==> config.mk <==
export PLATFORM = asap7
export DESIGN_NAME = mbist_mode_mux
export DESIGN_NICKNAME = d
export VERILOG_FILES = /design/src/rtl/mbist_mux_pkg.sv /design/src/rtl/mux2_comb.sv /design/src/rtl/mbist_mode_mux.sv
export SDC_FILE = /design/constraint.sdc
export NUM_CORES = 1
export LEC_CHECK = 0
export ABC_AREA = 1
export BUFFER_PORTS_ARGS = -buffer_cell BUFx2_ASAP7_75t_R
export CORE_MARGIN = 1
export CORE_UTILIZATION = 49
export CORNER = TC
export CTS_BUF_LIST = BUFx4_ASAP7_75t_R
export DETAILED_ROUTE_END_ITERATION = 10
export HOLD_SLACK_MARGIN = 8.0
export PLACE_DENSITY = 0.79
export SLEW_MARGIN = 20
export SYNTH_ARGS = -nofsm -noshare
export SYNTH_HDL_FRONTEND = slang
export SYNTH_HIERARCHICAL = 1
export SYNTH_MINIMUM_KEEP_SIZE = 0
export SYNTH_SLANG_ARGS = --single-unit
export TNS_END_PERCENT = 20
==> constraint.sdc <==
# times in ps, capacitances in fF
create_clock -name clk -period 240 [get_ports clk]
set_input_delay 12 -clock clk [delete_from_list [all_inputs] [get_ports clk]]
set_output_delay 12 -clock clk [all_outputs]
set_load 2 [all_outputs]
==> src/rtl/mbist_mux_pkg.sv <==
// Shared types and default sizing for the MBIST / functional data-path selector.
package mbist_mux_pkg;

  typedef enum logic {
    MODE_NORMAL = 1'b0,
    MODE_TEST   = 1'b1
  } mode_e;

  localparam int unsigned DEFAULT_WIDTH     = 8;
  localparam int unsigned DEFAULT_CNT_WIDTH = 16;

endpackage : mbist_mux_pkg

==> src/rtl/mux2_comb.sv <==
// Purely combinational 2:1 selector: y = sel ? b : a, bit-exact, zero latency.
module mux2_comb #(
  parameter int unsigned WIDTH = 8
) (
  input  logic [WIDTH-1:0] a,
  input  logic [WIDTH-1:0] b,
  input  logic             sel,
  output logic [WIDTH-1:0] y
);

  assign y = sel ? b : a;

endmodule : mux2_comb

==> src/rtl/mbist_mode_mux.sv <==
// Memory-input selector between functional and MBIST data, plus registered
// output copy, mode tracking, mode-switch pulse and saturating test-cycle count.
module mbist_mode_mux
  import mbist_mux_pkg::*;
#(
  parameter int unsigned WIDTH     = DEFAULT_WIDTH,
  parameter int unsigned CNT_WIDTH = DEFAULT_CNT_WIDTH
) (
  input  logic                 clk,
  input  logic                 rst,
  input  logic [WIDTH-1:0]     normal_in,
  input  logic [WIDTH-1:0]     bist_in,
  input  logic                 NbarT,
  output logic [WIDTH-1:0]     out,
  output logic [WIDTH-1:0]     out_q,
  output logic                 mode_q,
  output logic                 mode_change,
  output logic [CNT_WIDTH-1:0] test_cycles
);

  localparam logic [CNT_WIDTH-1:0] CNT_MAX = '1;
  localparam logic [CNT_WIDTH-1:0] CNT_ONE = {{(CNT_WIDTH-1){1'b0}}, 1'b1};

  logic [WIDTH-1:0]     data_q;
  mode_e                mode_reg_q, mode_reg_d;
  logic                 change_q, change_d;
  logic [CNT_WIDTH-1:0] cnt_q, cnt_d;

  // The memory-facing path never touches a flop, so reset cannot disturb it.
  mux2_comb #(.WIDTH(WIDTH)) u_mux (
    .a   (normal_in),
    .b   (bist_in),
    .sel (NbarT),
    .y   (out)
  );

  // NOTE: every always_comb output gets a default first so no latch is inferred.
  always_comb begin
    mode_reg_d = mode_e'(NbarT);
    change_d   = (mode_e'(NbarT) != mode_reg_q);
    cnt_d      = cnt_q;
    if (NbarT && (cnt_q != CNT_MAX)) begin
      cnt_d = cnt_q + CNT_ONE;
    end
  end

  // NOTE: sequential state uses non-blocking assignments only, so all flops
  // sample the same pre-edge values regardless of statement order.
  always_ff @(posedge clk) begin
    if (rst) begin
      data_q     <= '0;
      mode_reg_q <= MODE_NORMAL;
      change_q   <= 1'b0;
      cnt_q      <= '0;
    end else begin
      data_q     <= out;
      mode_reg_q <= mode_reg_d;
      change_q   <= change_d;
      cnt_q      <= cnt_d;
    end
  end

  assign out_q       = data_q;
  assign mode_q      = mode_reg_q;
  assign mode_change = change_q;
  assign test_cycles = cnt_q;

endmodule : mbist_mode_mux

==> results.yml <==
die:
  ioPinCount: 53
  start_util_pct: 51.0
  die-area_um2: 80.9
  chipHeight_um: 8.99
  fp.coreArea_um2: 47.0
  num_rows: 25
  fp.dieW_um: 8.99
clock_network:
  h-tree-depth: 1
  cts.sinks: 26
  cts_root_buf: "BUFx4"
  cts_tree: "done"
  insertion_delay_ps: 55
  clockBufferDepth: 2
  cts_buffers: 3
  clk_pin_slew_ps: 28
yosys:
  seq_area_frac_synth_pct: 31.6
  synthXorXnorAreaFrac_pct: 0.669
  synth_cell_type_count: 22
  synth_top_cell_by_area: "DFFHQNx1"
  async_reset_ff_share_pct: 0
  avgSynthCellArea_um2: 0.126
  synth_comb_area_leader: "simple AND/OR/NAND/NOR gates"
  yosysMostFrequentCell: "INVx1"
  yosys-top-cells-area: "DFFHQNx1 (32%), NAND2x2 (12%), NAND2x1 (8.8%), NOR2x1 (7.3%), AND2x2 (6.9%)"
  synth_common_cells: "INVx1 (28), DFFHQNx1 (26), NAND2x1 (24), NOR2x1 (20)"
  synth-seq-cells: 26
  syn_area_um2: 24.0
  ys.flop_type: "DFFHQNx1"
  synth_top_area_share_pct: 31.6
  synthAdderAreaFrac_pct: 0
  ys_warn_count: 33
  syn-instance-count: 190
  syn_nets: 209
  synth_compound_area_share_pct: 12.1
  yosys.area_share.simple_pct: 46.1
route:
  drt_first_iter_violations: 52
  vias_per_cell: 5.38
  antenna_left: 0
  drc: 0
  wirelength_um: 458
  vias: 1786
  wl_per_cell_um: 1.38
  drtPass1Iterations: 2
critical_path:
  path_cells: "NOR2x1, NAND2x1, NOR2x2, NAND2x2, NAND2x1, AND2x2, NOR2x2"
  worstSetupEndpointType: "flop"
  rrSetupSlack_ps: 10
  cp_slowest_cell: "DFFHQNx1"
  arrival_ps: 275
  start_kind: "flop"
  slowest_delay_ps: 62
  reg2regPathDepth: 7
  path_max_fanout: 5
  crit_start: "test_cycles[13]$_SDFFE_PP0P_"
  required_ps: 285
  critical_path_class: "reg2reg"
  r2r-start: "test_cycles[13]$_SDFFE_PP0P_"
timing:
  relSlewSlack_pct: 73.4
  timing.final.max_slew_violations: 0
  skew_ps: 3.08
  setup_slack_ps: 10.2
  fmax_mhz: 4350
  finalCriticalPeriod_ps: 230
  rsz0062_at_grt: "yes"
  timing.final.crit_share_pct: 95.8
  tightest_slew_ps: 85.0
  finalSetupViolations: 0
  hold_viol: 0
cells_and_area:
  drive_gt1_share_pct: 54.3
  utilization_pct: 69.0
  final_nets: 302
  num_antenna_cells: 0
  final_cell_area_um2: 32.4
  areaGrowthSynthToFinish_pct: 35.3
place:
  dp_hpwl_um: 367
  place_ws_ps: 4.55
  io_buffers: 52
  placed_cell_area_um2: 30.4
  place.gp.congestion: 0.491
power:
  p_int_mw: 0.184
  seqPwrFrac_pct: 51.9
  leakage_nw: 29.4
  power_switching_mw: 0.0724
  p_clk_share_pct: 25.2
  p_comb_share_pct: 22.9
  swShare_pct: 28.3
  power.density_nw_per_um2: 7890
  vdd_drop_max_mv: 2.37
global_route:
  grt_util_all_layers_pct: 7.59
  first_global_vias: 1818
  overflow: 0
  grt_max_degree: 18
  grt_pass1_wl_um: 768
worst_hold_path:
  hold_class: "in2reg"
  min_path_cells: 5
  hp-start: "bist_in[2]"
outcome:
  outcome: "complete, no violations"
flow_run:
  drv_cap: 0
==> path summary, 6_finish.rpt <==
kind                                       end
hold / removal             out_q[2]$_SDFF_PP0_
hold reg to reg         mode_change$_SDFF_PP0_
setup reg to reg  test_cycles[11]$_SDFFE_PP0P_
setup / recovery  test_cycles[11]$_SDFFE_PP0P_
==> per-stage QoR <==
| step | TNS, ps | hold WS [ps] | power (mW) | std cells |
|---|---|---|---|---|
| 6_report | 0 | 12.3 | 0.256 | 332 |
| 5_1_grt | -0.191 | 11.3 | 0.264 | 332 |
| 4_1_cts | 0 | 11.6 | 0.257 | 331 |
| 3_5_place_dp | 0 | 47.1 | 0.190 | 307 |
| 3_3_place_gp | 0 | 46.7 | 0.190 | 307 |
| 2_1_floorplan | -14.7 | 40.3 | 0.173 | 190 |
==> what timing repair did <==
item,4_1_cts,5_1_grt
setup buffers,0,1
endpoints found under the setup margin,0,8
hold endpoints to repair,17,0
gates resized for setup,0,1
hold buffers,20,0
==> worst max-delay path: cells and delay by family, from the launching register on <==
family / cells / cell delay [ps]
flip-flops: 1 / 61
AND/OR/NAND/NOR: 7 / 157
==> routing by layer <==
metal | vias to the layer above | routed length [um] | GRT usage (%)
M1 | 753 | - | -
M2 | 910 | 169 | 15.6
M3 | 87 | 220 | 15.4
M4 | 36 | 36 | 2.52
M5 | 0 | 32 | 3.41
M6 | 0 | 0 | 0
M7 | - | 0 | 0
==> final cells by class <==
type | instances | area, um^2
Clock buffer | 3 | 0.306
Sequential cell | 26 | 7.58
Multi-Input combinational cell | 129 | 14.2
Clock inverter | 1 | 0.0729
Tap cell | 50 | 1.46
Fill cell | 251 | 14.6
Inverter | 31 | 1.79
Timing Repair Buffer | 92 | 7.06
==> cell families (layout without fill, tap and decap cells) <==
family / Yosys count / count (layout)
buffers and inverters: 35 / 127
AND/OR/NAND/NOR: 102 / 102
flip-flops: 26 / 26
AO/OA/AOI/OAI: 26 / 26
XOR/XNOR: 1 / 1
==> cells in the final DEF (no fill, tap or decap) <==
cell type / Yosys / routed
AND2x2: 19 / 19
AND3x1: 3 / 3
AO21x1: 3 / 3
AO21x2: 2 / 2
AOI21x1: 14 / 14
BUFx2: 3 / 72
BUFx3: 0 / 19
BUFx4: 0 / 3
BUFx6f: 0 / 1
CKINVDCx16: 1 / 1
DFFHQNx1: 26 / 26
INVx1: 28 / 28
INVx2: 1 / 1
INVx3: 1 / 2
NAND2x1: 24 / 23
NAND2x2: 19 / 20
NAND3x1: 3 / 3
NOR2x1: 20 / 20
NOR2x2: 10 / 10
NOR3x1: 3 / 3
OA21x2: 1 / 1
OAI21x1: 6 / 6
OR2x2: 1 / 1
XOR2x2: 1 / 1
==> state kept, by name, summed over array words and instances, names as in the netlist <==
register	cells
test_cycles	16
out_q	8
mode_change	1
mode_q	1
==> power by group through the flow <==
stage | clock [mW] | sequential, mW | combinational (mW)
global route | 0.0698 | 0.133 | 0.0613
detailed placement | 0 | 0.138 | 0.0516
CTS | 0.0663 | 0.133 | 0.0582
global placement | 0 | 0.138 | 0.0512
finish | 0.0644 | 0.133 | 0.0587
floorplan | 0 | 0.139 | 0.0346
No activity file was read; power rests on OpenSTA's default activity.
